===== src/rtl/sp_ram_sync.sv =====
// ---------------------------------------------------------------------------
// sp_ram_sync
// Parametrised synchronous single-port RAM with separate write/read data
// ports, per-byte write enables, selectable read-during-write behaviour, an
// optional output register and a one-word-per-cycle hardware clear sweep.
//
// Ports:
//   clk_i     clock, all state updates on the rising edge
//   rst_i     synchronous active-high reset, starts a clear sweep
//   clr_i     clear-sweep request, only honoured in IDLE
//   en_i      one-cycle access request
//   we_i      1 = write, 0 = read (qualified by en_i)
//   be_i      byte write enables, bit k covers data bits 8k+7..8k
//   addr_i    word address
//   wdata_i   write data
//   rdata_o   read data, holds its value while rvalid_o is low
//   rvalid_o  one-cycle pulse per response
//   busy_o    clear sweep in progress, accesses are ignored
// ---------------------------------------------------------------------------
module sp_ram_sync #(
  parameter int WIDTH    = 16,
  parameter int DEPTH    = 8,
  parameter int ADDR     = 3,
  parameter int RDW_MODE = 0,
  parameter int OUT_REG  = 0
) (
  input  logic               clk_i,
  input  logic               rst_i,
  input  logic               clr_i,
  input  logic               en_i,
  input  logic               we_i,
  input  logic [WIDTH/8-1:0] be_i,
  input  logic [ADDR-1:0]    addr_i,
  input  logic [WIDTH-1:0]   wdata_i,
  output logic [WIDTH-1:0]   rdata_o,
  output logic               rvalid_o,
  output logic               busy_o
);

  localparam int              NBYTES    = WIDTH / 8;
  localparam logic [ADDR-1:0] LAST_ADDR = ADDR'(DEPTH - 1);
  localparam logic [ADDR:0]   DEPTH_W   = (ADDR + 1)'(DEPTH);

  typedef enum logic {
    CLEAR,
    IDLE
  } state_e;

  state_e          state_q, state_d;
  logic [ADDR-1:0] cnt_q, cnt_d;

  logic [WIDTH-1:0] mem_q [DEPTH];

  logic             accept;
  logic             inRange;
  logic [WIDTH-1:0] oldWord;
  logic [WIDTH-1:0] mergedWord;
  logic             respValid;
  logic [WIDTH-1:0] respData;

  // Response pipeline: stage 1 is the array read, stage 2 the optional
  // output register. Data registers only load on a response so rdata holds.
  logic             rvalid1_q, rvalid2_q;
  logic [WIDTH-1:0] rdata1_q, rdata2_q;

  // Access decode. clr has priority over a same-cycle access, and nothing is
  // accepted while sweeping. Out-of-range words read as zero.
  always_comb begin
    accept  = (state_q == IDLE) && !clr_i && en_i;
    inRange = ({1'b0, addr_i} < DEPTH_W);
    oldWord = '0;
    if (inRange) begin
      oldWord = mem_q[addr_i];
    end
    mergedWord = oldWord;
    for (int k = 0; k < NBYTES; k++) begin
      if (be_i[k]) begin
        mergedWord[8*k +: 8] = wdata_i[8*k +: 8];
      end
    end
  end

  // Response selection: reads always respond; writes respond with the old
  // word, the merged word or not at all depending on RDW_MODE.
  always_comb begin
    respValid = 1'b0;
    respData  = oldWord;
    if (accept) begin
      if (!we_i) begin
        respValid = 1'b1;
      end else begin
        case (RDW_MODE)
          0: respValid = 1'b1;
          1: begin
            respValid = 1'b1;
            respData  = inRange ? mergedWord : '0;
          end
          default: respValid = 1'b0;
        endcase
      end
    end
  end

  // Next-state logic: sweep one word per cycle, leave CLEAR once the last
  // word has been written. clr is only looked at in IDLE.
  always_comb begin
    state_d = state_q;
    cnt_d   = cnt_q;
    case (state_q)
      CLEAR: begin
        cnt_d = cnt_q + ADDR'(1);
        if (cnt_q == LAST_ADDR) begin
          state_d = IDLE;
          cnt_d   = '0;
        end
      end
      IDLE: begin
        if (clr_i) begin
          state_d = CLEAR;
          cnt_d   = '0;
        end
      end
      default: begin
        state_d = CLEAR;
        cnt_d   = '0;
      end
    endcase
  end

  // State register. Holding rst keeps the counter pinned at zero.
  always_ff @(posedge clk_i) begin
    if (rst_i) begin
      state_q <= CLEAR;
      cnt_q   <= '0;
    end else begin
      state_q <= state_d;
      cnt_q   <= cnt_d;
    end
  end

  // Storage array, deliberately not reset: the sweep clears it word by word.
  always_ff @(posedge clk_i) begin
    if (!rst_i) begin
      if (state_q == CLEAR) begin
        mem_q[cnt_q] <= '0;
      end else if (accept && we_i && inRange) begin
        mem_q[addr_i] <= mergedWord;
      end
    end
  end

  // Response pipeline keeps running during CLEAR so accesses accepted before
  // a clr still complete; reset flushes everything.
  always_ff @(posedge clk_i) begin
    if (rst_i) begin
      rvalid1_q <= 1'b0;
      rdata1_q  <= '0;
      rvalid2_q <= 1'b0;
      rdata2_q  <= '0;
    end else begin
      rvalid1_q <= respValid;
      if (respValid) begin
        rdata1_q <= respData;
      end
      rvalid2_q <= rvalid1_q;
      if (rvalid1_q) begin
        rdata2_q <= rdata1_q;
      end
    end
  end

  assign rdata_o  = (OUT_REG != 0) ? rdata2_q : rdata1_q;
  assign rvalid_o = (OUT_REG != 0) ? rvalid2_q : rvalid1_q;
  assign busy_o   = (state_q == CLEAR);

endmodule


===== config.mk =====
export PLATFORM = ihp-sg13g2
export DESIGN_NAME = sp_ram_sync
export DESIGN_NICKNAME = d
export VERILOG_FILES = /design/src/rtl/sp_ram_sync.sv
export SDC_FILE = /design/constraint.sdc
export NUM_CORES = 1
export LEC_CHECK = 0
export BUFFER_PORTS_ARGS = -buffer_cell sg13g2_buf_2
export CORE_MARGIN = 20
export CORE_UTILIZATION = 54
export DETAILED_ROUTE_END_ITERATION = 10
export PLACE_DENSITY_LB_ADDON = 0.15
export SLEW_MARGIN = 20
export SYNTH_ARGS = -nofsm -noshare
export SYNTH_HDL_FRONTEND = slang
export SYNTH_SLANG_ARGS = --single-unit

===== constraint.sdc =====
create_clock -name clk_i -period 1.07 [get_ports clk_i]
set_input_delay 0.107 -clock clk_i [delete_from_list [all_inputs] [get_ports clk_i]]
set_output_delay 0.107 -clock clk_i [all_outputs]
set_load 0.02 [all_outputs]

Word-level counts from Yosys, hierarchy flattened
Memory sizes are Yosys's and may differ from the RTL's. Index checks and enable logic that the tools add are counted. W data, S select, Z words.

Register bits after elaboration: 21. Bits in latches: 0. Memory bits (writable): 128. ROM bits: 0. Input bits: 26. Output and inout port bits: 18. Logic and storage cells: 33. Memories: 1.

Memories: mem_q (words 8, width 16, rd ports 1, clocked after Yosys merged registers in 0, wr ports 1, line 52) `logic [WIDTH-1:0] mem_q [DEPTH];`.

$add $sub $neg: 1. Multipliers: 0. Divide/modulo/power cells: 0. $lt $le $gt $ge: 0. Eq/ne operators: 2. Shift-type cells: 0. Mux-type cells: 19. Bitwise logic cells: 1. Reductions and logical operators: 5.

Operators by type and width (number): $mux W16 (1); $mux W8 (2); $reduce_or A16 Y1 (1); $mux W1 (11); $mux W3 (3); $pmux W3 S2 (1); $add A3 B1 Y3 const B (1); $eq A3 B3 Y1 const B (1); $logic_and A1 B1 Y1 (3); $ne A2 B2 Y1 const B (1); $pmux W1 S2 (1); $logic_not A1 Y1 (1); $not A1 Y1 (1).

Depth between registers and ports, before layout
Gate-level depths: netlist of the first run.

Depth in word-level cells: 10. Mapped depth: 9. Gate-level depth less buffers: 5.

Worst setup path after synthesis of the first run
Ideal clock, no wire load.

Path kind: flip-flop to flip-flop. Start: reg state_q. End: mem mem_q[2][10]. Library setup time: 0.126 ns. Arrival: 0.960 ns. Data required time: 0.944 ns. Slack: -0.017 ns. Stages on the path, launching flop included: 8. Path buffers: 2. Period minus slack after synthesis: 1.087 ns. Path through: dfrbpq_1 -> nand3b_1 -> buf_2 -> or2_1 -> and3_1 -> a21oi_2 -> buf_1 -> o21ai_1.

Longest elaborated chain between the ends: 9. Elaborated cells between the ends (all ways): 14. Those cells by class: mux: 10; reduce/logical: 4.

RTL lines: start: declaration (line 49) `state_e state_q, state_d;`; start signal: assignment (line 136) `state_q <= state_d;`; $logic_and A1 B1 Y1 (2 in a row) (line 69) `accept = (state_q == IDLE) && !clr_i && en_i;`; $logic_and A1 B1 Y1 (line 146) `end else if (accept && we_i && inRange) begin`; $mux W1 (line 146); $mux W1 (line 144) `if (state_q == CLEAR) begin`; $mux W1 (line 143) `if (!rst_i) begin`; $mux W1 (implied by the code) (line 147) `mem_q[addr_i] <= mergedWord;`; $reduce_or A16 Y1 (no source line); $mux W16 (no source line), or another cell as far along; end: declaration (line 52).

Parallel ways exist; a longest one is shown, timed or not.

Worst setup path in the final report of the first run
Start: reg state_q. End: mem mem_q[2][1].

The elaborated chain is that of the path after synthesis.

==> results of run 1 <==
==> power groups by stage <==
stage	logic (mW)	clock network (mW)	registers [mW]
6_report	0.914	6.43	7.57
5_1_grt	0.966	6.73	7.56
4_1_cts	0.846	6.45	7.56
3_5_place_dp	0.725	0	7.63
3_3_place_gp	0.720	0	7.63
2_1_floorplan	0.432	0	7.62
==> critical path: stages, from the launching register on <==
cell      delay [ps]
dfrbpq_2         180
nand3b_1         110
buf_4            120
buf_2             90
nor2_2           130
a21oi_2          100
buf_8            130
buf_2             90
buf_8             70
o21ai_1          120
==> cell type report <==
class,instances,area [um2]
Timing Repair Buffer,211,3260
Inverter,3,18.1
Fill cell,931,5520
Clock inverter,11,59.9
Clock buffer,49,1500
Sequential cell,149,7300
Multi-Input combinational cell,531,5730
Tie cell,149,1080
==> stage by stage <==
stage               worst slack [ps]  power (mW)  area (um2)  hold WS [ps]  std cells
floorplan                      0.726        8.05       14700           228        893
global placement                -262        8.35       16200           272       1017
detailed placement              -282        8.35       16200           276       1017
CTS                             -123        14.9       18500          55.4       1097
global route                    -276        15.3       18900          61.2       1103
finish                          -213        14.9       18900          64.8       1103
==> metal layers <==
layer / global-route usage, % / up-vias / routed length [um]
Metal5: 0 / - / 11
Metal4: 0.546 / 2 / 1270
Metal3: 16.1 / 210 / 12900
Metal2: 25.7 / 3028 / 16500
Metal1: - / 3248 / -
==> timing repair <==
item                                    CTS  global route
hold buffers                              1             0
hold endpoints to repair                  1             0
endpoints found under the setup margin  128           139
resized for setup                        50            66
setup buffers                            20             7
pin swaps                                37            41
==> worst max-delay path by stage <==
stage                     startpoint      endpoint
after floorplan              state_q  mem_q[2][11]
after global placement     addr_i[2]   mem_q[2][7]
after detailed placement   addr_i[2]   mem_q[6][7]
after CTS                    state_q   mem_q[3][0]
after global routing         state_q   mem_q[2][1]
final                        state_q   mem_q[2][1]
==> cells in the final DEF, fill, tap and decap left out, types with 8 or more instances in the layout <==
master and count:
o21ai_1 139, tiehi 149, mux2_1 64, buf_1 53
nand2_2 45, buf_8 77, nor2b_1 21, or2_1 13
buf_2 69, dfrbpq_1 148, a22oi_1 8, inv_1 13
buf_16 34, a21oi_1 21, buf_4 26, nor2_1 33
nand2_1 126, mux4_1 12, nand3b_1 16
==> sequential cells by signal (all words and copies together) (netlist names) <==
| register | count |
|---|---|
| mem_q | 128 |
| rdata_o | 16 |
| cnt_q | 3 |
| rvalid_o | 1 |
| state_q | 1 |
==> cells by family (layout without fill, tap and decap cells) <==
logic type,Yosys count,in the layout
and+or+nand+nor,284,284
AOI/OAI and AO/OA,171,171
DFF,149,149
muxes,76,76
buffers and inverters,64,274
other,1,149
==> impl_metrics.yaml, run 1 <==
layout:
  final_layout_size_suffix_gt1_share_pct: 24.4
  fin_nets: 1120
  syn2layout_area_growth_pct: 39.7
  postLayoutCoreUtil_pct: 77.4
  diodes: 0
logic_synthesis:
  synth.area.mux_share_pct: 11.9
  yosysWarnings: 1
  synth_common_cells: "171 x nand2_1, 149 x dfrbpq_1, 139 x o21ai_1"
  synth_most_common_cell: "nand2_1"
  ys_ff_latch: 149
  synth_area_mm2: 0.0136
  synth_compound_area_share_pct: 11.7
  synth.distinct_cells: 27
  synth_top_area_share_pct: 53.8
  synth_simple_gate_area_share_pct: 17.2
  yosysTopAreaCell: "dfrbpq_1"
  netlist_instances: 745
  synth_comb_area_leader: "simple AND/OR/NAND/NOR gates"
  synth_area_leaders: "dfrbpq_1 54%, o21ai_1 9.3%, nand2_1 9.2%, mux2_1 8.6%, mux4_1 3.4%"
  yosys_most_used_dff: "dfrbpq_1"
  synth_xor_area_share_pct: 0
  synth_area_per_cell_um2: 18.2
  ys_seq_area_share_pct: 53.8
sta:
  period_needed_ps: 1280
  slew_headroom_pct: 89.1
  slew_violations: 0
  post-route-period-util_pct: 120
  fin_tns_setup_ps: -13130
  setup_viol: 128
  fmax_mhz: 780
  tightest_slew_ps: 272
  rsz0062_at_grt: "yes"
  final_hold_viol_count: 0
  skew_ps: 17.5
  post-route-worst-setup-slack_ps: -213
  drv_fanout: 1
power:
  pwr_density_cell_mw_per_mm2: 787
  p_sw_mw: 2.39
  intPower_mw: 12.5
  leakage_nw: 520
  seq_power_share_pct: 50.8
  switching_share_pct: 16.1
  p_clk_share_pct: 43.1
  p_comb_share_pct: 6.1
  irDropWorstVdd_uv: 10400
drt:
  first_pass_iters: 4
  drt-initial-drc-count: 340
  drc: 0
  ant_nets: 0
  avgViaCountPerCell: 5.88
  wl_mm: 30.7
  wl_per_cell_um: 27.9
  via_count: 6488
floorplan:
  die_h_um: 198
  start_util_pct: 55.4
  core_region_area_mm2: 0.0245
  taps: 0
  dieArea_mm2: 0.0394
  dieWidth_um: 198
  ios: 44
  placementRows: 41
hold_path:
  hold_path_class: "input port to flop"
  worstHoldPathCells: 5
  holdCritStartpoint: "wdata_i[3]"
  whs_endpoint: "mem_q[3][3]"
clocking:
  cts_sinks: 149
  clock_path_buffers: 3
  cts_max_level: 5
  clk-insertion-delay-late_ps: 380
  clk_pin_slew_ps: 30
  cts_buffers: 49
  root_buffer: "buf_8"
  cts_tree: "done"
outcome:
  violations: "fanout limit, setup timing"
  outcome: "finished with violations"
setup_path:
  crit_type: "flop to flop"
  reg2reg_slack_ps: -210
  start_kind: "flop"
  ff2ff_path_depth: 9
  worstPathRequired_ps: 1300
  r2r-start: "state_q"
  crit_path_max_fanout: 7
  critPathArrivalTime_ps: 1510
  timing.rr.end: "mem_q[2][1]"
  cp-end-kind: "flop"
global_route:
  grt_max_degree: 17
  gr-usage-all-layers_pct: 10.3
  grt_pass1_wl_mm: 46.3
  grt_pass1_vias: 6699
  overflow: 0
  grt_antenna_before_repair: 0
placement:
  globalplace.congestion: 0.506
  dp_hpwl_mm: 22.0
  port-buffer-count: 43
flow_run:
  maxCapViolCount: 0
(Power assumes the default switching activity.)
==> inputs of run 2 (changes only) <==
--- a/config.mk
+++ b/config.mk
@@ -9,6 +9,7 @@
 export CORE_MARGIN = 20
 export CORE_UTILIZATION = 54
 export DETAILED_ROUTE_END_ITERATION = 10
+export GPL_TIMING_DRIVEN = 0
 export PLACE_DENSITY_LB_ADDON = 0.15
 export SLEW_MARGIN = 20
 export SYNTH_ARGS = -nofsm -noshare
==> impl_metrics.yaml, run 2 (synthesis results as in run 1) <==
outcome:
  outcome: "finished with violations"
  violations: "fanout limit, setup timing"
floorplan:
  core_region_area_mm2: 0.0245
  ios: 44
  die_h_um: 198
  dieArea_mm2: 0.0394
  taps: 0
  dieWidth_um: 198
  placementRows: 41
  start_util_pct: 55.4
hold_path:
  hold_path_class: "input port to flop"
sta:
  drv_fanout: 1
  post-route-period-util_pct: 124
  tightest_slew_ps: 369
  rsz0062_at_grt: "yes"
  skew_ps: 7.01
  post-route-worst-setup-slack_ps: -258
  holdWs_ps: 78.0
  fin_tns_setup_ps: -20800
  period_needed_ps: 1330
  slew_violations: 0
  fmax_mhz: 753
  setup_viol: 128
  slew_headroom_pct: 85.3
  final_hold_viol_count: 0
layout:
  diodes: 0
  largest_reg_flops: 128
  mostFrequentLayoutCell: "tiehi"
  final_area_mm2: 0.0193
  final_layout_size_suffix_gt1_share_pct: 29.4
  layout_common_cells: "149 x tiehi, 148 x dfrbpq_1, 139 x o21ai_1"
  syn2layout_area_growth_pct: 42.2
  fin_nets: 1119
  regMostFlops: "mem_q"
placement:
  place_ws_ps: -956
  place_area_mm2: 0.0153
  globalplace.congestion: 0.514
  dp_hpwl_mm: 23.8
  port-buffer-count: 37
power:
  leakage_nw: 516
  p_total_mw: 15.1
  pwr_density_cell_mw_per_mm2: 783
  irDropWorstVdd_uv: 9120
setup_path:
  cp-end-kind: "flop"
  cp_num_buf_inv: 5
  crit_path_max_incr_delay_ps: 190
  crit_family: "buffers and inverters"
  critPathArrivalTime_ps: 1540
  worstPathCellList: "nand3b_1 -> buf_4 -> nor3_2 -> buf_8 -> buf_16 -> buf_16 -> nand3b_1 -> buf_4 -> o21ai_1"
  worstPathRequired_ps: 1280
  crit_path_max_fanout: 8
  start_kind: "flop"
  crit_type: "flop to flop"
  slowest_stage: "dfrbpq_2"
drt:
  drt-initial-drc-count: 738
  first_pass_iters: 5
  ant_nets: 0
  drc: 0
  avgViaCountPerCell: 6.48
  wl_per_cell_um: 34.9
  wl_mm: 38.4
  via_count: 7136
global_route:
  grt_pass1_wl_mm: 52.6
  grt_pass1_vias: 6758
  grt_max_degree: 17
  gr-usage-all-layers_pct: 12.1
  overflow: 0
  grt_antenna_before_repair: 0
clocking:
  cts_buffers: 49
  clk_pin_slew_ps: 30
  clk-insertion-delay-late_ps: 370
  cts_max_level: 5
  cts_tree: "done"
  cts_sinks: 149
  clock_path_buffers: 3
  root_buffer: "buf_8"
flow_run:
  maxCapViolCount: 0
[run 2: changes by cell type in the layout (fill, tap and decap cells not counted), moves of 2 or more]
cell / before / now
nand2_1: 126 / 99
nand2_2: 45 / 72
buf_4: 26 / 38
nor2_1: 33 / 21
nor2_2: 6 / 18
buf_1: 53 / 43
buf_2: 69 / 63
buf_16: 34 / 37
nor2b_1: 21 / 18
nor2b_2: 0 / 3
or3_1: 2 / 0
or3_2: 0 / 2
[run 2: worst reg2reg max path, stage by stage (launching register included)]
cell      delay, ps
dfrbpq_2        190
nand3b_1         90
buf_4           110
nor3_2          110
buf_8           110
buf_16           70
buf_16           70
nand3b_1        140
buf_4           130
o21ai_1         140
[run 2: what timing repair did]
| action | 4_1_cts | 5_1_grt |
|---|---|---|
| setup buffers | 54 | 20 |
| gates resized for setup | 201 | 77 |
| endpoints found under the hold margin | 6 | 0 |
| gates cloned | 0 | 0 |
| hold buffers | 2 | 0 |
| pin swaps | 108 | 35 |
| setup endpoints to repair | 141 | 142 |
[run 2: path summary, 6_finish.rpt]
path | startpoint | endpoint | slack, ps | depth (start not counted)
worst max-delay path | state_q | mem_q[0][13] | -260 | 9
worst min-delay path | wdata_i[7] | mem_q[1][7] | 80 | 5
worst max register to register | state_q | mem_q[0][13] | -260 | 9
worst min register to register | mem_q[7][14] | mem_q[7][14] | 280 | 2
[run 2: cell type report]
type	instances	area, um2
Clock inverter	11	59.9
Multi-Input combinational cell	531	5890
Clock buffer	49	1500
Inverter	3	20.0
Fill cell	859	5180
Buffer	57	1020
Sequential cell	149	7300
Timing Repair Buffer	153	2410
Tie cell	149	1080
[run 2: routing by layer]
metal | GRT usage, % | routed length [um] | part of all wire (%)
Metal5 | 0 | 72 | 0.19
Metal2 | 31.3 | 18800 | 49
Metal3 | 17.5 | 15000 | 39
Metal4 | 1.26 | 4510 | 12
[run 2: power breakdown]
part	total [mW]	internal [mW]	switching (mW)
clock network	6.54	4.46	2.08
logic	0.990	0.492	0.498
registers	7.56	7.56	0.00364
[run 2: per-stage QoR]
step,util [%],cells
after floorplan,-,893
after global placement,61.2,930
after detailed placement,62.5,973
after CTS,76.4,1086
after global routing,78.8,1102
final,78.8,1102
==> inputs of run 3 (changes only) <==
--- a/config.mk
+++ b/config.mk
@@ -6,6 +6,7 @@
 export NUM_CORES = 1
 export LEC_CHECK = 0
 export BUFFER_PORTS_ARGS = -buffer_cell sg13g2_buf_2
+export CORE_ASPECT_RATIO = 0.75
 export CORE_MARGIN = 20
 export CORE_UTILIZATION = 54
 export DETAILED_ROUTE_END_ITERATION = 10
==> impl_metrics.yaml, run 3 (synthesis results as in run 1) <==
power:
  pwr_density_cell_mw_per_mm2: 785
  p_clk_share_pct: 42.9
  intPower_mw: 12.7
  irDropWorstVdd_uv: 26200
  seq_power_share_pct: 49.2
  p_comb_share_pct: 7.9
  p_sw_mw: 2.71
  p_total_mw: 15.4
  leakage_nw: 492
  switching_share_pct: 17.6
sta:
  slew_violations: 0
  final_hold_viol_count: 0
  fmax_mhz: 698
  period_needed_ps: 1430
  drv_fanout: 1
  rsz0062_at_grt: "yes"
  setup_viol: 138
  skew_ps: 5.99
  post-route-worst-setup-slack_ps: -363
  post-route-period-util_pct: 134
  slew_headroom_pct: 83.6
  tightest_slew_ps: 410
layout:
  layout_common_cells: "149 x tiehi, 148 x dfrbpq_1, 142 x nand2_1"
  postLayoutCoreUtil_pct: 81.2
  mostFrequentLayoutCell: "tiehi"
  diodes: 0
  final_layout_size_suffix_gt1_share_pct: 24.2
  largest_reg_flops: 128
  final_area_mm2: 0.0196
  syn2layout_area_growth_pct: 44.4
  regMostFlops: "mem_q"
  fin_nets: 1126
global_route:
  overflow: 0
  grt_antenna_before_repair: 0
  gr-usage-all-layers_pct: 13.4
  grt_max_degree: 17
  grt_pass1_vias: 7040
  grt_pass1_wl_mm: 57.3
floorplan:
  ios: 44
  dieArea_mm2: 0.0395
  placementRows: 35
  taps: 0
  start_util_pct: 56.2
  core_region_area_mm2: 0.0241
  dieWidth_um: 223
  die_h_um: 177
setup_path:
  crit_path_max_fanout: 8
  crit_type: "flop to flop"
  slowest_stage: "dfrbpq_2"
  worstPathRequired_ps: 1300
  crit_family: "buffers and inverters"
  cp_num_buf_inv: 6
  cp-end-kind: "flop"
  worstPathCellList: "nand3b_1 -> buf_2 -> nor3_2 -> buf_2 -> buf_2 -> a22oi_1 -> buf_8 -> buf_16 -> buf_16 -> nand2_1 -> o21ai_1"
  crit_top_cell: "buf_2"
  start_kind: "flop"
  crit_path_max_incr_delay_ps: 180
  critPathArrivalTime_ps: 1670
drt:
  drt-initial-drc-count: 896
  ant_nets: 0
  avgViaCountPerCell: 6.90
  first_pass_iters: 5
  drc: 0
  via_count: 7650
  wl_per_cell_um: 39.5
  wl_mm: 43.8
outcome:
  violations: "fanout limit, setup timing"
  outcome: "finished with violations"
clocking:
  clock_path_buffers: 3
  cts_buffers: 49
  clk_pin_slew_ps: 30
  cts_sinks: 149
  cts_max_level: 5
  root_buffer: "buf_8"
  cts_tree: "done"
  clk-insertion-delay-late_ps: 370
placement:
  port-buffer-count: 37
  dp_hpwl_mm: 25.3
  place_area_mm2: 0.0153
  globalplace.congestion: 0.473
flow_run:
  maxCapViolCount: 0
hold_path:
  hold_path_class: "input port to flop"
run 3: cell types whose count changed in the layout (fill, tap and decap cells not counted), sizes merged:
| cell | change |
|---|---|
| buf | +7 |
run 3: metrics by stage:
step	hold slack [ps]	setup WS, ps	std cells	setup TNS, ps
after global placement	243	-322	930	-34310
after global routing	86.3	-415	1109	-41720
after detailed placement	246	-992	973	-112060
after floorplan	228	0.726	893	0
after CTS	76.8	-290	1092	-26530
final	92.9	-363	1109	-33430
run 3: final timing paths:
check | startpoint | to | slack (ps) | cells after the start
worst max-delay path | state_q | mem_q[2][10] | -360 | 11
worst max register to register | state_q | mem_q[2][10] | -360 | 11
worst min-delay path | wdata_i[1] | mem_q[3][1] | 90 | 5
worst min register to register | mem_q[5][5] | mem_q[5][5] | 280 | 2
run 3: area by class of cell:
class / instances / area, um2
flip-flops and latches: 149 / 7300
multi-input cells: 531 / 5680
fillers: 786 / 4540
repair buffers: 161 / 2760
clock buffers: 49 / 1500
plain buffers: 56 / 1190
tie cells: 149 / 1080
clock inverters: 11 / 59.9
inverters: 3 / 20.0
run 3: repair_timing:
action                     CTS  global route
setup endpoints to repair  143           145
gates resized for setup    202            53
hold endpoints to repair     5             0
hold buffers                 2             0
setup buffers               63            25
pin swaps                   53            32
run 3: tightest hold or removal path: cells and delay by family:
kind	cells	cell delay (ps)
simple gates	3	190
buf+inv	1	60
compound gates	1	70
run 3: power by group through the flow:
stage / logic [mW] / registers (mW) / clock network [mW]
floorplan: 0.432 / 7.62 / 0
global placement: 0.612 / 7.62 / 0
detailed placement: 0.668 / 7.62 / 0
CTS: 1.07 / 7.56 / 6.46
global route: 1.26 / 7.56 / 6.78
finish: 1.22 / 7.56 / 6.60
run 3: layer usage:
metal | vias to the layer above | wire, um | track usage, % | share of wire [%]
Metal2 | 3688 | 19600 | 32.4 | 45
Metal4 | 23 | 5960 | 2.12 | 14
Metal1 | 3249 | - | - | -
Metal3 | 690 | 17900 | 20.3 | 41
Metal5 | - | 266 | 0 | 0.61
